This run uses the IHP SG13G2 PDK with a modified .lib file. The gates' delay, capacitance and power values were changed, so the results differ from those of the original IHP SG13G2. The other PDK files (.lef, .gds, wire RC) are unchanged.

### src/rtl/memory_access_sequencer.sv
// Memory access sequencer: walks the system through IDLE -> LOAD -> LOADED <-> RUN
// and multiplexes the single unified-memory port between the program loader and the CPU.
module memory_access_sequencer #(
    parameter int ADDR_WIDTH   = 5,
    parameter int DATA_WIDTH   = 8,
    parameter int IDLE_TIMEOUT = 4
) (
    input  logic                  clock,
    input  logic                  reset,
    input  logic                  prog_write_enable,
    input  logic [ADDR_WIDTH-1:0] prog_addr,
    input  logic [DATA_WIDTH-1:0] prog_data_in,
    input  logic                  start_execution,
    input  logic                  cpu_req,
    input  logic                  cpu_we,
    input  logic [ADDR_WIDTH-1:0] cpu_addr,
    input  logic [DATA_WIDTH-1:0] cpu_wdata,
    output logic                  cpu_grant,
    output logic                  cpu_run,
    output logic                  load_done,
    output logic                  mem_we,
    output logic [ADDR_WIDTH-1:0] mem_addr,
    output logic [DATA_WIDTH-1:0] mem_wdata,
    output logic [ADDR_WIDTH:0]   write_count,
    output logic                  protocol_error
);

    typedef enum logic [1:0] {
        IDLE   = 2'd0,
        LOAD   = 2'd1,
        LOADED = 2'd2,
        RUN    = 2'd3
    } state_t;

    // idle_cnt only has to reach IDLE_TIMEOUT-1
    localparam int IW = (IDLE_TIMEOUT > 1) ? $clog2(IDLE_TIMEOUT) : 1;
    localparam logic [IW-1:0]       IDLE_LAST = IW'(IDLE_TIMEOUT - 1);
    localparam logic [ADDR_WIDTH:0] WC_MAX    = {1'b1, {ADDR_WIDTH{1'b0}}};

    state_t                state_q, state_d;
    logic [IW-1:0]         idle_cnt_q, idle_cnt_d;
    logic [ADDR_WIDTH:0]   write_count_q, write_count_d;
    logic                  protocol_error_q, protocol_error_d;
    logic                  cpu_run_q, load_done_q;
    logic                  loader_write;

    // Next-state, idle counter, error flag and decision whether the loader write is performed
    always_comb begin
        state_d          = state_q;
        idle_cnt_d       = idle_cnt_q;
        protocol_error_d = protocol_error_q;
        loader_write     = 1'b0;
        case (state_q)
            IDLE: begin
                if (prog_write_enable) begin
                    loader_write = 1'b1;
                    state_d      = LOAD;
                    idle_cnt_d   = '0;
                end
                if (start_execution) protocol_error_d = 1'b1;
            end
            LOAD: begin
                loader_write = prog_write_enable;
                if (prog_write_enable) begin
                    idle_cnt_d = '0;
                end else if (idle_cnt_q == IDLE_LAST) begin
                    state_d    = LOADED;
                    idle_cnt_d = '0;
                end else begin
                    idle_cnt_d = idle_cnt_q + 1'b1;
                end
                if (start_execution) protocol_error_d = 1'b1;
            end
            LOADED: begin
                // Starting wins over a concurrent write, which is dropped and flagged
                if (start_execution) begin
                    state_d = RUN;
                    if (prog_write_enable) protocol_error_d = 1'b1;
                end else if (prog_write_enable) begin
                    loader_write = 1'b1;
                    state_d      = LOAD;
                    idle_cnt_d   = '0;
                end
            end
            RUN: begin
                if (!start_execution) state_d = LOADED;
                if (prog_write_enable) protocol_error_d = 1'b1;
            end
            default: state_d = IDLE;
        endcase
        write_count_d = (loader_write && (write_count_q != WC_MAX))
                        ? write_count_q + 1'b1 : write_count_q;
    end

    // Memory port mux; a reset cycle never writes memory nor grants the CPU
    always_comb begin
        if (state_q == RUN) begin
            mem_addr  = cpu_addr;
            mem_wdata = cpu_wdata;
            mem_we    = cpu_req & cpu_we;
            cpu_grant = cpu_req;
        end else begin
            mem_addr  = prog_addr;
            mem_wdata = prog_data_in;
            mem_we    = loader_write;
            cpu_grant = 1'b0;
        end
        if (!reset) begin
            mem_we    = 1'b0;
            cpu_grant = 1'b0;
        end
    end

    // State register with registered status outputs derived from the next state
    always_ff @(posedge clock) begin
        if (!reset) begin
            state_q          <= IDLE;
            idle_cnt_q       <= '0;
            write_count_q    <= '0;
            protocol_error_q <= 1'b0;
            cpu_run_q        <= 1'b0;
            load_done_q      <= 1'b0;
        end else begin
            state_q          <= state_d;
            idle_cnt_q       <= idle_cnt_d;
            write_count_q    <= write_count_d;
            protocol_error_q <= protocol_error_d;
            cpu_run_q        <= (state_d == RUN);
            load_done_q      <= (state_d == LOADED) || (state_d == RUN);
        end
    end

    assign cpu_run        = cpu_run_q;
    assign load_done      = load_done_q;
    assign write_count    = write_count_q;
    assign protocol_error = protocol_error_q;

endmodule
### config.mk
export PLATFORM = ihp-sg13g2
export DESIGN_NAME = memory_access_sequencer
export DESIGN_NICKNAME = d
export VERILOG_FILES = /design/src/rtl/memory_access_sequencer.sv
export SDC_FILE = /design/constraint.sdc
export NUM_CORES = 1
export LEC_CHECK = 0
export ABC_AREA = 0
export BUFFER_PORTS_ARGS = -buffer_cell sg13g2_buf_2
export CAP_MARGIN = 0
export CORE_AREA = 20 20 83 86
export DETAILED_ROUTE_END_ITERATION = 10
export DIE_AREA = 0 0 103 106
export GPL_TIMING_DRIVEN = 0
export LIB_FILES = /design/modified/sg13g2_stdcell_typ_1p20V_25C.lib
export PLACE_DENSITY = 0.64
export SYNTH_ARGS = -nofsm -noshare
export SYNTH_HDL_FRONTEND = slang
export SYNTH_SLANG_ARGS = --single-unit
### constraint.sdc
create_clock -name clock -period 1.7 [get_ports clock]
set_clock_uncertainty 0.1 [all_clocks]
set_input_delay 0.17 -clock clock [delete_from_list [all_inputs] [get_ports clock]]
set_output_delay 0.17 -clock clock [all_outputs]
set_load 0.005 [all_outputs]
### ihp-sg13g2_excerpts/config.mk
# Excerpt of ihp-sg13g2/config.mk
# A value set with ?= is a default, which the design's own settings replace.
export DONT_USE_CELLS += \
sg13g2_lgcp_1 \
sg13g2_sighold \
sg13g2_slgcp_1 \
sg13g2_dfrbp_2
export MIN_ROUTING_LAYER    ?= Metal2
export MAX_ROUTING_LAYER    ?= Metal5
### ihp-sg13g2_excerpts/tech.lef
# Excerpt of ihp-sg13g2/lef/sg13g2_tech.lef
LAYER Metal1
  TYPE ROUTING ;
  DIRECTION HORIZONTAL ;
  PITCH 0.42 ;
  WIDTH 0.16 ;
END Metal1
LAYER Metal2
  TYPE ROUTING ;
  DIRECTION VERTICAL ;
  PITCH 0.48 ;
  WIDTH 0.20 ;
END Metal2
LAYER Metal3
  TYPE ROUTING ;
  DIRECTION HORIZONTAL ;
  PITCH 0.42 ;
  WIDTH 0.20 ;
END Metal3
LAYER Metal4
  TYPE ROUTING ;
  DIRECTION VERTICAL ;
  PITCH 0.48 ;
  WIDTH 0.20 ;
END Metal4
LAYER Metal5
  TYPE ROUTING ;
  DIRECTION HORIZONTAL ;
  PITCH 0.42 ;
  WIDTH 0.20 ;
END Metal5
# Excerpt of ihp-sg13g2/lef/sg13g2_stdcell.lef
SITE CoreSite
  CLASS CORE ;
  SIZE 0.48 BY 3.78 ;
END CoreSite
### ihp-sg13g2_excerpts/setRC.tcl
# Excerpt of ihp-sg13g2/setRC.tcl
# kohm/um and pF/um, for estimates until the routed wires are extracted.
set_layer_rc -layer Metal2 -resistance 2.53519E-03 -capacitance 1.69121E-04
set_layer_rc -layer Metal3 -resistance 1.54329E-03 -capacitance 1.82832E-04
set_layer_rc -layer Metal4 -resistance 6.31424E-04 -capacitance 1.66454E-04
set_layer_rc -layer Metal5 -resistance 6.84051E-04 -capacitance 8.57431E-05
set_wire_rc -signal -resistance 2.07259E-03 -capacitance 1.73072E-04
set_wire_rc -clock -resistance 2.48603E-03 -capacitance 1.44812E-04
### ihp-sg13g2_excerpts/modified/cells.lib
/* modified .lib: these are not the original PDK's values */
/* Excerpt of the modified library that the flow read. It holds, for a selection of cell families,
   the type with the most instances after synthesis (run 1). It also covers part of the worst setup
   path after synthesis (run 1). Some of that path's arcs have their delay table, with only the
   index points near the path's slews and loads. Where several tables fit an arc's edges, the
   slowest sets its delay; tables that set no delay on this path are left out. The other tables are
   samples, cut to their first index points. Everything else is left out. */
/* /design/modified/sg13g2_stdcell_typ_1p20V_25C.lib (modified) */
library (sg13g2_stdcell_typ_1p20V_25C) {
  delay_model : table_lookup;
  capacitive_load_unit (1,pf);
  leakage_power_unit : "1pW";
  time_unit : "1ns";
  voltage_unit : "1V";
  input_threshold_pct_fall : 50;
  input_threshold_pct_rise : 50;
  nom_voltage : 1.2;
  output_threshold_pct_fall : 50;
  output_threshold_pct_rise : 50;
  slew_lower_threshold_pct_fall : 20;
  slew_lower_threshold_pct_rise : 20;
  slew_upper_threshold_pct_fall : 80;
  slew_upper_threshold_pct_rise : 80;
  power_lut_template (POWER_7x7ds1) {
    variable_1 : input_transition_time;
    variable_2 : total_output_net_capacitance;
  }
  lu_table_template (TIMING_DELAY_7x7ds1) {
    variable_1 : input_net_transition;
    variable_2 : total_output_net_capacitance;
  }
  power_lut_template (passive_POWER_7x1ds1) {
    variable_1 : input_transition_time;
  }
  cell (sg13g2_a22oi_1) {
    area : 10.8486;
    cell_leakage_power : 294.394;
    pin (Y) {
      direction : "output";
      function : "!((A1*A2)+(B1*B2))";
      max_capacitance : 0.3;
      timing () {
        related_pin : "A1";
        timing_sense : negative_unate;
        timing_type : combinational;
        cell_rise (TIMING_DELAY_7x7ds1) {
          index_1 ("0.0186, 0.0966, 0.174");
          index_2 ("0.001, 0.0234, 0.039");
          values ( \
            "0.0475863, 0.163284, 0.242652", \
            "0.0721846, 0.192593, 0.27229", \
            "0.0868124, 0.21699, 0.297399" \
          );
        }
      }
    }
    pin (A1) {
      direction : "input";
      capacitance : 0.00344501;
      rise_capacitance : 0.00341943;
      fall_capacitance : 0.00347058;
    }
    pin (A2) {
      direction : "input";
      capacitance : 0.00343622;
      rise_capacitance : 0.00349324;
      fall_capacitance : 0.00337921;
    }
    pin (B1) {
      direction : "input";
      capacitance : 0.00337204;
      rise_capacitance : 0.00352431;
      fall_capacitance : 0.00321978;
    }
    pin (B2) {
      direction : "input";
      capacitance : 0.00334708;
      rise_capacitance : 0.00341746;
      fall_capacitance : 0.00327672;
    }
  }
  cell (sg13g2_and4_1) {
    area : 14.5152;
    cell_leakage_power : 195.963;
    pin (X) {
      direction : "output";
      function : "(A*B*C*D)";
      max_capacitance : 0.3;
      timing () {
        related_pin : "D";
        timing_sense : positive_unate;
        timing_type : combinational;
        cell_rise (TIMING_DELAY_7x7ds1) {
          index_1 ("0.0186, 0.0966");
          index_2 ("0.001, 0.0234");
          values ( \
            "0.2109, 0.335998", \
            "0.253105, 0.37878" \
          );
        }
      }
    }
    pin (A) {
      direction : "input";
      capacitance : 0.00253565;
      rise_capacitance : 0.00252135;
      fall_capacitance : 0.00254996;
    }
    pin (B) {
      direction : "input";
      capacitance : 0.0026705;
      rise_capacitance : 0.00270738;
      fall_capacitance : 0.0026336;
    }
    pin (C) {
      direction : "input";
      capacitance : 0.00266557;
      rise_capacitance : 0.00271242;
      fall_capacitance : 0.00261873;
    }
    pin (D) {
      direction : "input";
      capacitance : 0.00267409;
      rise_capacitance : 0.00273104;
      fall_capacitance : 0.00261713;
    }
  }
  cell (sg13g2_buf_4) {
    area : 14.5152;
    cell_leakage_power : 360.969;
    pin (X) {
      direction : "output";
      function : "A";
      max_capacitance : 1.2;
    }
    pin (A) {
      direction : "input";
      capacitance : 0.00451662;
      rise_capacitance : 0.00470822;
      fall_capacitance : 0.00432503;
    }
  }
  cell (sg13g2_buf_8) {
    area : 23.5872;
    pin (X) {
      direction : "output";
      function : "A";
      max_capacitance : 2.4;
      timing () {
        related_pin : "A";
        timing_sense : positive_unate;
        timing_type : combinational;
        cell_rise (TIMING_DELAY_7x7ds1) {
          index_1 ("0.0186, 0.0966");
          index_2 ("0.001, 0.1872");
          values ( \
            "0.0804534, 0.185344", \
            "0.134897, 0.241481" \
          );
        }
      }
    }
    pin (A) {
      direction : "input";
      capacitance : 0.0104503;
      rise_capacitance : 0.0106248;
      fall_capacitance : 0.0102757;
    }
  }
  cell (sg13g2_dfrbpq_1) {
    area : 48.9888;
    cell_leakage_power : 969.98;
    pin (Q) {
      direction : "output";
      function : "IQ";
      max_capacitance : 0.3;
      timing () {
        related_pin : "CLK";
        timing_sense : non_unate;
        timing_type : rising_edge;
        cell_rise (TIMING_DELAY_7x7ds1) {
          index_1 ("0.0186, 0.0966, 0.174");
          index_2 ("0.001, 0.0234, 0.039");
          values ( \
            "0.126613, 0.17946, 0.214546", \
            "0.157045, 0.210359, 0.245539", \
            "0.177837, 0.231053, 0.266224" \
          );
        }
      }
    }
    pin (CLK) {
      direction : "input";
      capacitance : 0.00274198;
      rise_capacitance : 0.00293966;
      fall_capacitance : 0.00251136;
      internal_power () {
        rise_power (passive_POWER_7x1ds1) {
          index_1 ("0.0186, 0.0966, 0.174");
          values ( \
            "0.0100526, 0.00970106, 0.00972508" \
          );
        }
      }
    }
    pin (D) {
      direction : "input";
      capacitance : 0.00140542;
      rise_capacitance : 0.00139543;
      fall_capacitance : 0.00141542;
    }
    pin (RESET_B) {
      direction : "input";
      capacitance : 0.00503579;
      rise_capacitance : 0.00504562;
      fall_capacitance : 0.0050276;
    }
    ff (IQ,IQN) {
      clear : "RESET_B'";
      clocked_on : "CLK";
      next_state : "D";
    }
  }
  cell (sg13g2_inv_1) {
    area : 5.4432;
    cell_leakage_power : 117.186;
    pin (Y) {
      direction : "output";
      function : "!(A)";
      max_capacitance : 0.3;
      timing () {
        related_pin : "A";
        timing_sense : negative_unate;
        timing_type : combinational;
        cell_rise (TIMING_DELAY_7x7ds1) {
          index_1 ("0.0186, 0.0966");
          index_2 ("0.001, 0.0234");
          values ( \
            "0.0283793, 0.117158", \
            "0.0549701, 0.175783" \
          );
        }
      }
    }
    pin (A) {
      direction : "input";
      capacitance : 0.00387106;
      rise_capacitance : 0.00394092;
      fall_capacitance : 0.00380121;
    }
  }
  cell (sg13g2_mux2_1) {
    area : 18.144;
    cell_leakage_power : 544.409;
    pin (X) {
      direction : "output";
      function : "(!S*A0)+(S*A1)";
      max_capacitance : 0.3;
      timing () {
        related_pin : "A0";
        timing_sense : positive_unate;
        timing_type : combinational;
        cell_rise (TIMING_DELAY_7x7ds1) {
          index_1 ("0.0186, 0.0966");
          index_2 ("0.001, 0.0234");
          values ( \
            "0.104979, 0.198819", \
            "0.152169, 0.246451" \
          );
        }
      }
      internal_power () {
        related_pin : "S";
        rise_power (POWER_7x7ds1) {
          index_1 ("0.0186, 0.0966");
          index_2 ("0.001, 0.0234, 0.039");
          values ( \
            "0.00517376, 0.0053907, 0.00540638", \
            "0.0051217, 0.00532764, 0.00536092" \
          );
        }
      }
    }
    pin (A0) {
      direction : "input";
      capacitance : 0.00358691;
      rise_capacitance : 0.00364168;
      fall_capacitance : 0.00353212;
    }
    pin (A1) {
      direction : "input";
      capacitance : 0.00372115;
      rise_capacitance : 0.0037757;
      fall_capacitance : 0.00366659;
    }
    pin (S) {
      direction : "input";
      capacitance : 0.0065149;
      rise_capacitance : 0.0065746;
      fall_capacitance : 0.0064552;
    }
  }
  cell (sg13g2_nand2_1) {
    area : 7.2576;
    cell_leakage_power : 87.7452;
    pin (Y) {
      direction : "output";
      function : "!(A*B)";
      max_capacitance : 0.3;
    }
    pin (A) {
      direction : "input";
      capacitance : 0.00297251;
      rise_capacitance : 0.00301547;
      fall_capacitance : 0.00292955;
    }
    pin (B) {
      direction : "input";
      capacitance : 0.00306746;
      rise_capacitance : 0.00318891;
      fall_capacitance : 0.00294601;
    }
  }
  cell (sg13g2_nand4_1) {
    area : 10.8864;
    pin (Y) {
      direction : "output";
      function : "!(A*B*C*D)";
      max_capacitance : 0.3;
      timing () {
        related_pin : "D";
        timing_sense : negative_unate;
        timing_type : combinational;
        cell_fall (TIMING_DELAY_7x7ds1) {
          index_1 ("0.0186, 0.0966, 0.174");
          index_2 ("0.001, 0.0234, 0.039");
          values ( \
            "0.079638, 0.250454, 0.368101", \
            "0.104442, 0.278386, 0.396379", \
            "0.12144, 0.300899, 0.419409" \
          );
        }
      }
    }
    pin (A) {
      direction : "input";
      capacitance : 0.00295716;
      rise_capacitance : 0.00298954;
      fall_capacitance : 0.00292477;
    }
    pin (B) {
      direction : "input";
      capacitance : 0.00310065;
      rise_capacitance : 0.00320019;
      fall_capacitance : 0.0030011;
    }
    pin (C) {
      direction : "input";
      capacitance : 0.00311994;
      rise_capacitance : 0.00323257;
      fall_capacitance : 0.00300731;
    }
    pin (D) {
      direction : "input";
      capacitance : 0.00308932;
      rise_capacitance : 0.00321491;
      fall_capacitance : 0.00296374;
    }
  }
  cell (sg13g2_nor2_1) {
    area : 7.2576;
    cell_leakage_power : 146.775;
    pin (Y) {
      direction : "output";
      function : "!(A+B)";
      max_capacitance : 0.3;
      timing () {
        related_pin : "B";
        timing_sense : negative_unate;
        timing_type : combinational;
        cell_rise (TIMING_DELAY_7x7ds1) {
          index_1 ("0.0186, 0.0966");
          index_2 ("0.001, 0.0234, 0.039");
          values ( \
            "0.0318993, 0.151096, 0.232179", \
            "0.0524865, 0.182869, 0.264043" \
          );
        }
      }
    }
    pin (A) {
      direction : "input";
      capacitance : 0.0040441;
      rise_capacitance : 0.0040062;
      fall_capacitance : 0.00408201;
    }
    pin (B) {
      direction : "input";
      capacitance : 0.00388235;
      rise_capacitance : 0.00398038;
      fall_capacitance : 0.0037843;
    }
  }
  cell (sg13g2_o21ai_1) {
    area : 9.072;
    cell_leakage_power : 221.62;
    pin (Y) {
      direction : "output";
      function : "!((A1+A2)*B1)";
      max_capacitance : 0.3;
      timing () {
        related_pin : "A1";
        timing_sense : negative_unate;
        timing_type : combinational;
        cell_rise (TIMING_DELAY_7x7ds1) {
          index_1 ("0.0186, 0.0966");
          index_2 ("0.001, 0.0234");
          values ( \
            "0.0668415, 0.223627", \
            "0.0953483, 0.256032" \
          );
        }
      }
      internal_power () {
        related_pin : "B1";
        rise_power (POWER_7x7ds1) {
          index_1 ("0.0186, 0.0966");
          index_2 ("0.001, 0.0234, 0.039");
          values ( \
            "0.000949377, 0.00123727, 0.001233", \
            "0.000863401, 0.00110496, 0.00112681" \
          );
        }
      }
    }
    pin (A1) {
      direction : "input";
      capacitance : 0.00337155;
      rise_capacitance : 0.00346418;
      fall_capacitance : 0.00327892;
    }
    pin (A2) {
      direction : "input";
      capacitance : 0.0033406;
      rise_capacitance : 0.00352754;
      fall_capacitance : 0.00315366;
    }
    pin (B1) {
      direction : "input";
      capacitance : 0.00320963;
      rise_capacitance : 0.00329962;
      fall_capacitance : 0.00311964;
    }
  }
  cell (sg13g2_or2_1) {
    area : 9.072;
    cell_leakage_power : 170.045;
    pin (X) {
      direction : "output";
      function : "(A+B)";
      max_capacitance : 0.3;
      timing () {
        related_pin : "A";
        timing_sense : positive_unate;
        timing_type : combinational;
        cell_rise (TIMING_DELAY_7x7ds1) {
          index_1 ("0.0186, 0.0966");
          index_2 ("0.001, 0.0234");
          values ( \
            "0.0772224, 0.167607", \
            "0.128137, 0.219238" \
          );
        }
      }
    }
    pin (A) {
      direction : "input";
      capacitance : 0.00246875;
      rise_capacitance : 0.0024593;
      fall_capacitance : 0.00247819;
    }
    pin (B) {
      direction : "input";
      capacitance : 0.00229712;
      rise_capacitance : 0.00234896;
      fall_capacitance : 0.00224527;
    }
  }
  cell (sg13g2_tiehi) {
    area : 7.2576;
    cell_leakage_power : 126.003;
    pin (L_HI) {
      direction : "output";
      function : "1";
    }
  }
  cell (sg13g2_xor2_1) {
    area : 14.5152;
    cell_leakage_power : 269.833;
    pin (X) {
      direction : "output";
      function : "(A^B)";
      max_capacitance : 0.3;
      timing () {
        related_pin : "B";
        timing_sense : positive_unate;
        timing_type : combinational;
        when : "!A";
        cell_fall (TIMING_DELAY_7x7ds1) {
          index_1 ("0.0186, 0.0966, 0.174");
          index_2 ("0.001, 0.0234");
          values ( \
            "0.0931092, 0.163157", \
            "0.129005, 0.200714", \
            "0.153448, 0.226962" \
          );
        }
      }
    }
    pin (A) {
      direction : "input";
      capacitance : 0.0052282;
      rise_capacitance : 0.00529042;
      fall_capacitance : 0.00516596;
    }
    pin (B) {
      direction : "input";
      capacitance : 0.00467341;
      rise_capacitance : 0.00474726;
      fall_capacitance : 0.00459955;
    }
  }
}
(results with the modified .lib)
* Yosys cells after proc, flatten, opt, wreduce, memory -nomap -nowiden
Cells that the tools add are included.
Operators by class: add/sub/neg operators 2, equal/unequal tests 10, multiplexer cells 24, bitwise operators 1, reductions and logical operators 7
Operators with widths (count):
- 2-bit 2-to-1 mux | 9
- 2-bit equality test (second input constant) | 5
- 1-bit 2-to-1 mux | 9
- 8-bit 2-to-1 mux | 1
- 2-bit case mux with 4 select lines | 1
- 6-bit by 1-bit adder with 6-bit output (second input constant) | 1
- 6-bit inequality test (second input constant) | 1
- 1-bit case mux with 3 select lines | 2
- 2-bit case mux with 3 select lines | 1
- 5-bit 2-to-1 mux | 1
- 2-bit inequality test (second input constant) | 2
- 2-bit AND reduction | 2
- 3-bit nonzero test | 1
- 2-bit by 1-bit adder with 2-bit output (second input constant) | 1
- 2-bit by 1-bit equality test with 1-bit output (second input constant) | 1
- 2-bit zero test | 1
- 2-bit by 1-bit inequality test with 1-bit output (second input constant) | 1
- 2-bit OR reduction | 1
- 1-bit AND | 1
- 1-bit logical AND | 1
- 1-bit logical OR | 1
Storage, ports and cells: register bits after elaboration 13, input port bits 32, logic and storage cells 50

* Depth between registers and ports, before layout
Gate-level depths: netlist (run 1).
word-level depth 6, depth in mapped cells 5

* Worst setup path before layout (run 1)
OpenSTA, ideal clock, no wires.
kind in2reg, start input port prog_write_enable, end register write_count_q[5] (netlist: write_count[5]), setup time 0.100 ns, arrival 0.845 ns, required time 1.500 ns, setup slack 0.654 ns, stages 5, buffers on the path 1, path through buf_8 and4_1 nand4_1 xor2_1 nor2_1
Between the ends: word-level cells in the longest chain between the ends 4
RTL lines:
- start, declared | line 10 | input logic prog_write_enable,
- 1-bit 2-to-1 mux | line 55, 79
- 1-bit 2-to-1 mux | line 76 | if (start_execution) begin
- 1-bit case mux with 3 select lines (*) | line 53 | case (state_q)
- 1-bit logical AND (*) | line 91 | write_count_d = (loader_write && (write_count_q != WC_MAX))
- end signal, assigned | line 126 | write_count_q <= write_count_d;
- end, declared | line 42 | logic [ADDR_WIDTH:0] write_count_q, write_count_d;
Mark *: on every way between the ends. The rest lies on a longest branch, timed or not. A chain may end at the register's enable or synchronous reset.

* Cells and area after synthesis (run 1), for the excerpt's cell types
Cells by type:
- mux2_1 | count 13, area 235.9 sq um
- dfrbpq_1 | count 12, area 587.9 sq um
- o21ai_1 | count 9, area 81.6 sq um
- nor2_1 | count 9, area 65.3 sq um
- inv_1 | count 6, area 32.7 sq um
- xor2_1 | count 5, area 72.6 sq um
- nand2_1 | count 4, area 29.0 sq um
- nand4_1 | count 3, area 32.7 sq um
- a22oi_1 | count 3, area 32.5 sq um
- and4_1 | count 2, area 29.0 sq um
- buf_4 | count 2, area 29.0 sq um
- buf_8 | count 1, area 23.6 sq um
- or2_1 | count 1, area 9.1 sq um
- tiehi | count 1, area 7.3 sq um
- types not in the excerpt (10) | count 15, area 145.2 sq um
- all cells | count 86, area 1413.3 sq um

* Cell delays on the worst setup path before layout (run 1)
OpenSTA, ideal clock, no wires.
Start of the path: kind in2reg, arrival at the input port 0.1700 ns
Arcs:
- buf_8 | arc A -> X, edges rise -> rise, input slew 0.0000 ns, load 0.0330 pF, cell delay 0.0854 ns
- and4_1 | arc D -> X, edges rise -> rise, input slew 0.0417 ns, load 0.0096 pF, cell delay 0.2715 ns
- nand4_1 | arc D -> Y, edges rise -> fall, input slew 0.0971 ns, load 0.0046 pF, cell delay 0.1325 ns
- xor2_1 | arc B -> X, edges fall -> fall, input slew 0.1010 ns, load 0.0038 pF, cell delay 0.1393 ns
- nor2_1 | arc B -> Y, edges fall -> rise, input slew 0.0659 ns, load 0.0014 pF, cell delay 0.0466 ns
End of the path: arrival 0.8453 ns, required time 1.4996 ns, setup slack 0.6543 ns

(results with the modified .lib)
==> impl_metrics.ini, run 1 <==
[synthesis]
ys_types = 24
syn_inst = 86
synth_most_common_cell = mux2_1
ys_top_cells_by_area = dfrbpq_1, mux2_1, o21ai_1, xor2_1, nor2_1
yosys_warnings = 1
syn_area_per_cell_um2 = 16.4
synthesis.area_um2 = 1410
ys_top_cells_by_count = mux2_1, dfrbpq_1, nor2_1, o21ai_1, inv_1
ys_ff_latch = 12
synth_flop_cell = dfrbpq_1
synth_top_area_share_pct = 41.6
yosysSeqAreaShare_pct = 41.6
yosys.area.top_type = dfrbpq_1

[route]
dr.pass1.iters = 4
drt_iter0_markers = 44
vias = 813
routedWlPerCell_um = 23.5
remaining_drc_errors = 0
totalWireLength_mm = 3.76
postRouteAntennaNets = 0
viasPerCell = 5.08

[timing]
rsz0062_at_grt = no
setup_violations = 0
tightestPinTransition_ps = 283
hold_violations = 0
final.setup.tns_ps = 0
maxSlewViolCount = 0
fin_crit_ps = 1590
drv_fanout = 0
maxSlewHeadroom_pct = 88.7
min_period_over_period_pct = 93.5
clock.fmax_mhz = 629
fin_ws_ps = 110

[cts]
hold_buffers = 0
cts_sinks = 12
clockBufferDepth = 2
cts_tree = built
clock-root-buffer = buf_2
clk_latency_ps = 260
clk_pin_slew_ps = 100
h-tree-depth = 1
cts_buffers = 3

[hold_path]
holdPathStages = 3
min_path_type = input pin to flop

[grt]
overflow = 0
antenna_found_initial = 0
grt_pass1_vias = 832
grt_start_max_net_pins = 9
gr-usage-all-layers_pct = 4.76
grt_pass1_wl_mm = 5.64

[die]
start_util_pct = 37.5
coreArea_um2 = 3770
die_y_um = 106
nWellTaps = 0
design.die.area_um2 = 10900
chipWidth_um = 103
rows = 16
pin_count = 56

[critical_path]
regToRegSetupSlack_ps = 310
crit_family = buffers and inverters
cpPeakStageDelay_ps = 250
crit_top_cell = buf_4
end_kind = primary output
setup.worst_path.class = flop to primary output
worstRegToRegCells = 6
slowest_stage = mux2_1
cp_data_arrival_time_ps = 1320
worstPathCellList = nand2_2 -> buf_4 -> buf_4 -> mux2_1 -> buf_2
cp.depth = 5
worst-path-buf-inv = 3
cp-start-kind = flop
crit_fanout = 8
critical_path_required_ps = 1430

[place]
place.port_buffers = 54
gp_congestion = 0.575
dp_slack_ps = 197
place_hpwl_mm = 3.32

[layout]
syn2layout_area_growth_pct = 45.8
nets = 194
num_antenna_cells = 0
drive_gt1_share_pct = 38.8

[pwr]
powerDensity_nw_per_um2 = 253
p_leak_nw = 236
vdd_ir_drop_max_uv = 2360

[run_status]
outcome = completed

[job]
max-cap-violations = 0
==> cell usage in the layout (no fill, tap or decap) <==
cell      synthesis  layout
buf_2             0      57
buf_4             2       3
inv_1             6       6
and2_1            2       2
tiehi             1      12
nand2_1           4       4
a21o_1            1       1
o21ai_1           9       9
nand2b_1          2       2
nand3b_1          1       1
nor3_1            2       2
buf_1             1       6
xor2_1            5       5
a22oi_1           3       3
a21oi_1           2       2
nor2_1            9       9
dfrbpq_1         12      12
or2_1             1       1
nand2_2           1       1
nand3_1           2       2
nor4_1            1       1
nand4_1           3       3
mux2_1           13      13
buf_8             1       1
and4_1            2       2
==> layer usage <==
metal	wire length [um]	up-vias	global-route usage, %	part of all wire (%)
Metal5	4	-	0	0.11
Metal4	48	2	0	1.3
Metal3	1400	13	6.39	37
Metal2	2310	354	13.8	61
Metal1	-	444	-	-
==> tightest hold or removal path, delay by kind of cell <==
| family | cells | cell delay (ps) |
|---|---|---|
| compound gates | 1 | 50 |
| buf+inv | 2 | 150 |
==> repair_timing <==
action / CTS / global route
setup buffers: 0 / 1
resized for setup: 1 / 1
endpoints found under the setup margin: 7 / 8
==> through the flow <==
stage / cell area, um2 / instances / total power, mW / util, % / hold slack, ps
after floorplan: 1490 / 97 / 0.391 / - / 163
after global placement: 1980 / 151 / 0.437 / 52.5 / 189
after detailed placement: 2020 / 156 / 0.440 / 53.5 / 183
after CTS: 2050 / 159 / 0.527 / 54.3 / 26.6
after global routing: 2060 / 160 / 0.545 / 54.6 / 16.6
final: 2060 / 160 / 0.521 / 54.6 / 29.5
==> cells by family (layout without fill, tap and decap cells) <==
group	after synthesis	count (layout)	synth area share [%]
xor gates and xnor gates	5	5	5.14
other	1	12	0.514
and+or+nand+nor	30	30	19.3
buffers and inverters	10	73	6.55
DFF	12	12	41.6
AOI/OAI and AO/OA	15	15	10.3
muxes	13	13	16.7
==> final timing paths <==
path / startpoint / endpoint
max: load_done / mem_wdata[6]
min: reset / protocol_error
max reg2reg: load_done / write_count[0]
min reg2reg: idle_cnt_q[1] / idle_cnt_q[1]
==> registers in the layout, summed over array words and instances, names as in the netlist <==
register and cells:
state_q 1, idle_cnt_q 2, load_done 1, cpu_run 1, protocol_error 1, write_count 6
==> final cells by class <==
| class | count | area, um2 |
|---|---|---|
| multi-input combinational | 63 | 726 |
| tie | 12 | 87.1 |
| buffer | 4 | 59.9 |
| fill | 225 | 1710 |
| sequential | 12 | 588 |
| inverter | 6 | 32.7 |
| timing repair buffer | 60 | 541 |
| clock buffer | 3 | 27.2 |
==> where the power goes <==
part	internal (mW)	total [mW]	switching (mW)
logic	0.0404	0.0745	0.0341
registers	0.350	0.355	0.00548
clock network	0.0338	0.0912	0.0572
total	0.424	0.521	0.0968
No activity file was read; power rests on OpenSTA's default activity.
==> run 2, diff against run 1 <==
Settings changed: CELL_PAD_IN_SITES_DETAIL_PLACEMENT set to 1, CELL_PAD_IN_SITES_GLOBAL_PLACEMENT set to 2, CORE_AREA 20 20 83 86 to not set, CORE_MARGIN set to 20, CORE_UTILIZATION set to 27, DIE_AREA 0 0 103 106 to not set, PLACE_DENSITY 0.64 to 0.81.
(results with the modified .lib)
==> run 2 against run 1 <==
  * Die area grew 16%
  * Clock-buffer cell count unchanged
  * Maximum frequency increased by 1.1%
  * Sequential share of layout area shrank 0.49 points
  * Flip-flop and latch count did not move
  * Final cell count is 0.63% higher
  * Worst hold slack gained 14 ps
  * Core utilization down 12 points
  * Combinational power rose by 2.7%
==> impl_metrics.ini, run 2 (same netlist as run 1, synthesis figures left out) <==
[layout]
nets = 195
final_common_cell = buf_2
final_core_util_pct = 42.8
syn2layout_area_growth_pct = 48.4
num_antenna_cells = 0
stdcell_area_um2 = 2100
regArea_um2 = 588
fillCellCount = 368
drive_gt1_share_pct = 39.8
largest_reg_flops = 6
final_cell_mix = buf_2, mux2_1, dfrbpq_1, tiehi
multi_input_area_um2 = 726

[grt]
grt_pass1_wl_mm = 5.96
grtUsagemetal2_pct = 11.1
gr-usage-all-layers_pct = 4.51
antenna_found_initial = 0
top_usage_layer = Metal2
grt_pass1_vias = 822
grt_start_max_net_pins = 9
grt_use_metal4_pct = 0
overflow = 0
grt_use_metal3_pct = 7.39

[timing]
min_period_over_period_pct = 92.5
setup_violations = 0
rsz0062_at_grt = no
maxSlewHeadroom_pct = 88.0
drv_fanout = 0
maxSlewViolCount = 0
hold_violations = 0
tightestPinTransition_ps = 300
fin_ws_ps = 127
final.setup.tns_ps = 0
clock.fmax_mhz = 636
fin_crit_ps = 1570

[critical_path]
setup.worst_path.class = flop to primary output
regToRegSetupSlack_ps = 290
worst-path-buf-inv = 4
worstRegToRegCells = 7
end_kind = primary output
reg2reg_to = write_count[5]
r2r-start = load_done
critical_path_required_ps = 1430
crit_top_cell = buf_2
cp-start-kind = flop
cp.depth = 6
slowest_stage = mux2_1
cpPeakStageDelay_ps = 230
crit_fanout = 8
cp_data_arrival_time_ps = 1300
worstPathCellList = buf_2 -> nand2_2 -> buf_4 -> buf_8 -> mux2_1 -> buf_2
crit_family = buffers and inverters

[pwr]
pwr-share-clk_pct = 22.2
swShare_pct = 18.5
p_switching_uw = 103
power_frac_seq_pct = 64.1
vdd_ir_drop_max_uv = 4280
intPower_uw = 456
combPwrFrac_pct = 13.7
powerDensity_nw_per_um2 = 267
p_leak_nw = 348

[die]
rows = 18
coreArea_um2 = 4900
chipWidth_um = 112
nWellTaps = 0
start_util_pct = 28.9
pin_count = 56
die_y_um = 112
design.die.area_um2 = 12600

[cts]
clk_latency_ps = 260
clock-root-buffer = buf_4
clk_pin_slew_ps = 60
cts_tree = built
cts_sinks = 12
cts_buffers = 3
clockBufferDepth = 2
hold_buffers = 0
h-tree-depth = 1

[hold_path]
min_path_type = input pin to flop
holdPathEnd = protocol_error
hp-start = reset
holdPathStages = 3

[route]
remaining_drc_errors = 0
routed-wl-metal4_um = 28
routed-wl-metal3_mm = 2.18
viasPerCell = 5.09
totalWireLength_mm = 4.22
routedWlPerCell_um = 26.2
vias = 819
drt_iter0_markers = 48
metal2_length_mm = 2.02
dr.pass1.iters = 4
postRouteAntennaNets = 0

[place]
placed_area_um2 = 2020
gp_congestion = 0.578
place_hpwl_mm = 3.65
place.port_buffers = 54
dp_slack_ps = -99.4

[job]
max-cap-violations = 0

[run_status]
outcome = completed
==> run 2: cell types whose count changed in the layout (fill, tap and decap cells not counted), sizes merged <==
cell  delta
buf      +1
==> run 2: through the flow <==
| step | cells | power, mW | hold WS (ps) |
|---|---|---|---|
| 4_1_cts | 160 | 0.565 | 41.2 |
| 2_1_floorplan | 97 | 0.391 | 163 |
| 3_3_place_gp | 151 | 0.438 | 183 |
| 3_5_place_dp | 156 | 0.442 | 192 |
| 5_1_grt | 161 | 0.581 | 60.6 |
| 6_report | 161 | 0.559 | 43.3 |
==> run 2: worst max-delay path by stage <==
stage / startpoint / endpoint / slack [ps]
after floorplan: prog_write_enable / write_count[5] / 650
after global placement: state_q[0] / mem_wdata[6] / 420
after detailed placement: state_q[0] / mem_wdata[3] / -100
after CTS: state_q[0] / mem_wdata[3] / 20
after global routing: state_q[0] / mem_addr[0] / 30
final: state_q[0] / mem_wdata[3] / 130
==> run 2: timing repair <==
action / in CTS / in global routing
setup endpoints to repair: 8 / 13
hold endpoints to repair: 0 / 0
pin swaps: 1 / 0
setup buffers: 1 / 1
resized for setup: 3 / 2
==> run 2: power by group through the flow <==
stage | registers [mW] | logic (mW) | clock network [mW]
floorplan | 0.365 | 0.0264 | 0
global placement | 0.367 | 0.0707 | 0
detailed placement | 0.365 | 0.0764 | 0
CTS | 0.358 | 0.0772 | 0.129
global route | 0.359 | 0.0847 | 0.137
finish | 0.359 | 0.0765 | 0.124
==> run 2: tightest hold or removal path: stages <==
cell and delay (ps):
buf_2 110, o21ai_1 60, inv_1 40
==> run 2: area by class of cell <==
class | count | area share [%]
Tie cell | 12 | 4.15
Multi-Input combinational cell | 63 | 34.6
Timing Repair Buffer | 61 | 26.7
Clock buffer | 3 | 2.08
Inverter | 6 | 1.56
Buffer | 4 | 2.85
Sequential cell | 12 | 28.0
==> run 2: routing by layer <==
| layer | up-vias | share of wire (%) |
|---|---|---|
| Metal1 | 446 | - |
| Metal2 | 362 | 48 |
| Metal3 | 11 | 51 |
| Metal4 | 0 | 0.66 |
| Metal5 | - | 0 |
==> run 3, diff against run 2 <==
Settings changed: CORE_ASPECT_RATIO set to 0.8.
(results with the modified .lib)
==> run 3 against run 2 <==
  * Worst setup slack got worse by 33 ps
  * Flip-flop and latch count unchanged
  * Die area grew 0.29%
  * Global-route usage increased by 0.12 points
  * Worst hold slack gained 3.4 ps
  * Clock-buffer cell count unchanged
  * Critical path type unchanged
  * Critical endpoint is now mem_addr[3]
  * Largest power group unchanged
==> impl_metrics.ini, run 3 (same netlist as run 1, synthesis figures left out) <==
[critical_path]
cp_data_arrival_time_ps = 1340
worstRegToRegCells = 6
critical_path_required_ps = 1430
reg2reg_to = write_count[0]
r2r-start = load_done
cpPeakStageDelay_ps = 230
worst-path-buf-inv = 4
crit_family = buffers and inverters
crit_top_cell = buf_2
worstPathCellList = buf_2 -> nand2_2 -> buf_4 -> buf_8 -> mux2_1 -> buf_2
end_kind = primary output
regToRegSetupSlack_ps = 260
crit_fanout = 8
setup.worst_path.class = flop to primary output
slowest_stage = mux2_1
cp-start-kind = flop

[timing]
fin_crit_ps = 1610
min_period_over_period_pct = 94.5
drv_fanout = 0
setup_violations = 0
tightestPinTransition_ps = 295
rsz0062_at_grt = no
fin_ws_ps = 94.0
maxSlewHeadroom_pct = 88.2
clock.fmax_mhz = 623
hold_violations = 0
maxSlewViolCount = 0

[route]
remaining_drc_errors = 0
viasPerCell = 5.07
routedWlPerCell_um = 26.6
postRouteAntennaNets = 0
totalWireLength_mm = 4.28
drt_iter0_markers = 40
dr.pass1.iters = 3
vias = 816

[place]
dp_slack_ps = -105
place.port_buffers = 54
place_hpwl_mm = 3.66
gp_congestion = 0.476

[pwr]
power.total_uw = 556
powerDensity_nw_per_um2 = 265
p_leak_nw = 340
vdd_ir_drop_max_uv = 3150

[layout]
final_cell_mix = buf_2, mux2_1, dfrbpq_1, tiehi
largest_reg_flops = 6
nets = 195
final_common_cell = buf_2
syn2layout_area_growth_pct = 48.4
num_antenna_cells = 0
fillCellCount = 382
drive_gt1_share_pct = 39.8
final_core_util_pct = 43.0

[die]
rows = 16
coreArea_um2 = 4880
start_util_pct = 29.0
pin_count = 56
design.die.area_um2 = 12700
die_y_um = 105
nWellTaps = 0
chipWidth_um = 121

[grt]
grt_pass1_vias = 913
grt_pass1_wl_mm = 6.36
overflow = 0
antenna_found_initial = 0
gr-usage-all-layers_pct = 4.63
grt_start_max_net_pins = 9

[cts]
clock-root-buffer = buf_4
cts_tree = built
clockBufferDepth = 2
cts_buffers = 3
h-tree-depth = 1
clk_pin_slew_ps = 60
clk_latency_ps = 260
cts_sinks = 12

[hold_path]
hp-start = reset
holdPathEnd = protocol_error
min_path_type = input pin to flop
holdPathStages = 3

[run_status]
outcome = completed

[job]
max-cap-violations = 0
-- run 3: cell counts in the layout (fill, tap and decap cells not counted) --
No cell type changed its count.
-- run 3: area by class of cell --
class,count,area [um2],area share [%]
tie cells,12,87.1,4.15
inverters,6,32.7,1.56
clock buffers,3,43.5,2.08
plain buffers,4,59.9,2.85
multi-input cells,63,726,34.6
flip-flops and latches,12,588,28.0
repair buffers,61,561,26.7
-- run 3: how the worst max path moves through the flow --
stage | start | endpoint | slack [ps] | cells after the start
global placement | state_q[0] | mem_wdata[3] | 400 | 4
finish | state_q[0] | mem_addr[3] | 90 | 6
floorplan | prog_write_enable | write_count[5] | 650 | 5
detailed placement | state_q[0] | mem_wdata[3] | -110 | 6
global route | state_q[0] | mem_wdata[3] | 4 | 6
CTS | load_done | mem_we | 30 | 6
-- run 3: where the power goes --
part	total [mW]	switching, mW	internal [mW]
Sequential	0.359	0.00549	0.353
Clock	0.121	0.0584	0.0622
Combinational	0.0763	0.0355	0.0407
Total	0.556	0.0994	0.456
-- run 3: tightest hold or removal path: stages --
cell and delay (ps):
buf_2 110, o21ai_1 60, inv_1 40
-- run 3: per-layer routing --
layer   GRT usage [%]  routed length (um)  vias to the layer above
Metal4              0                   0                        0
Metal5              0                   0                        -
Metal3           6.29                1430                        0
Metal2           13.1                2850                      369
Metal1              -                   -                      447
-- run 3: what timing repair did --
action / 4_1_cts / 5_1_grt
hold buffers: 0 / 0
gates resized for setup: 4 / 1
setup endpoints to repair: 9 / 5
gates cloned: 0 / 0
pin swaps: 1 / 0
setup buffers: 1 / 1
-- run 3: through the flow --
step	hold WS, ps	TNS (ps)	area [um2]	std cells
finish	46.7	0	2100	161
global route	46.3	0	2100	161
CTS	43.7	0	2090	160
detailed placement	170	-661	2020	156
global placement	182	0	1980	151
floorplan	163	0	1490	97
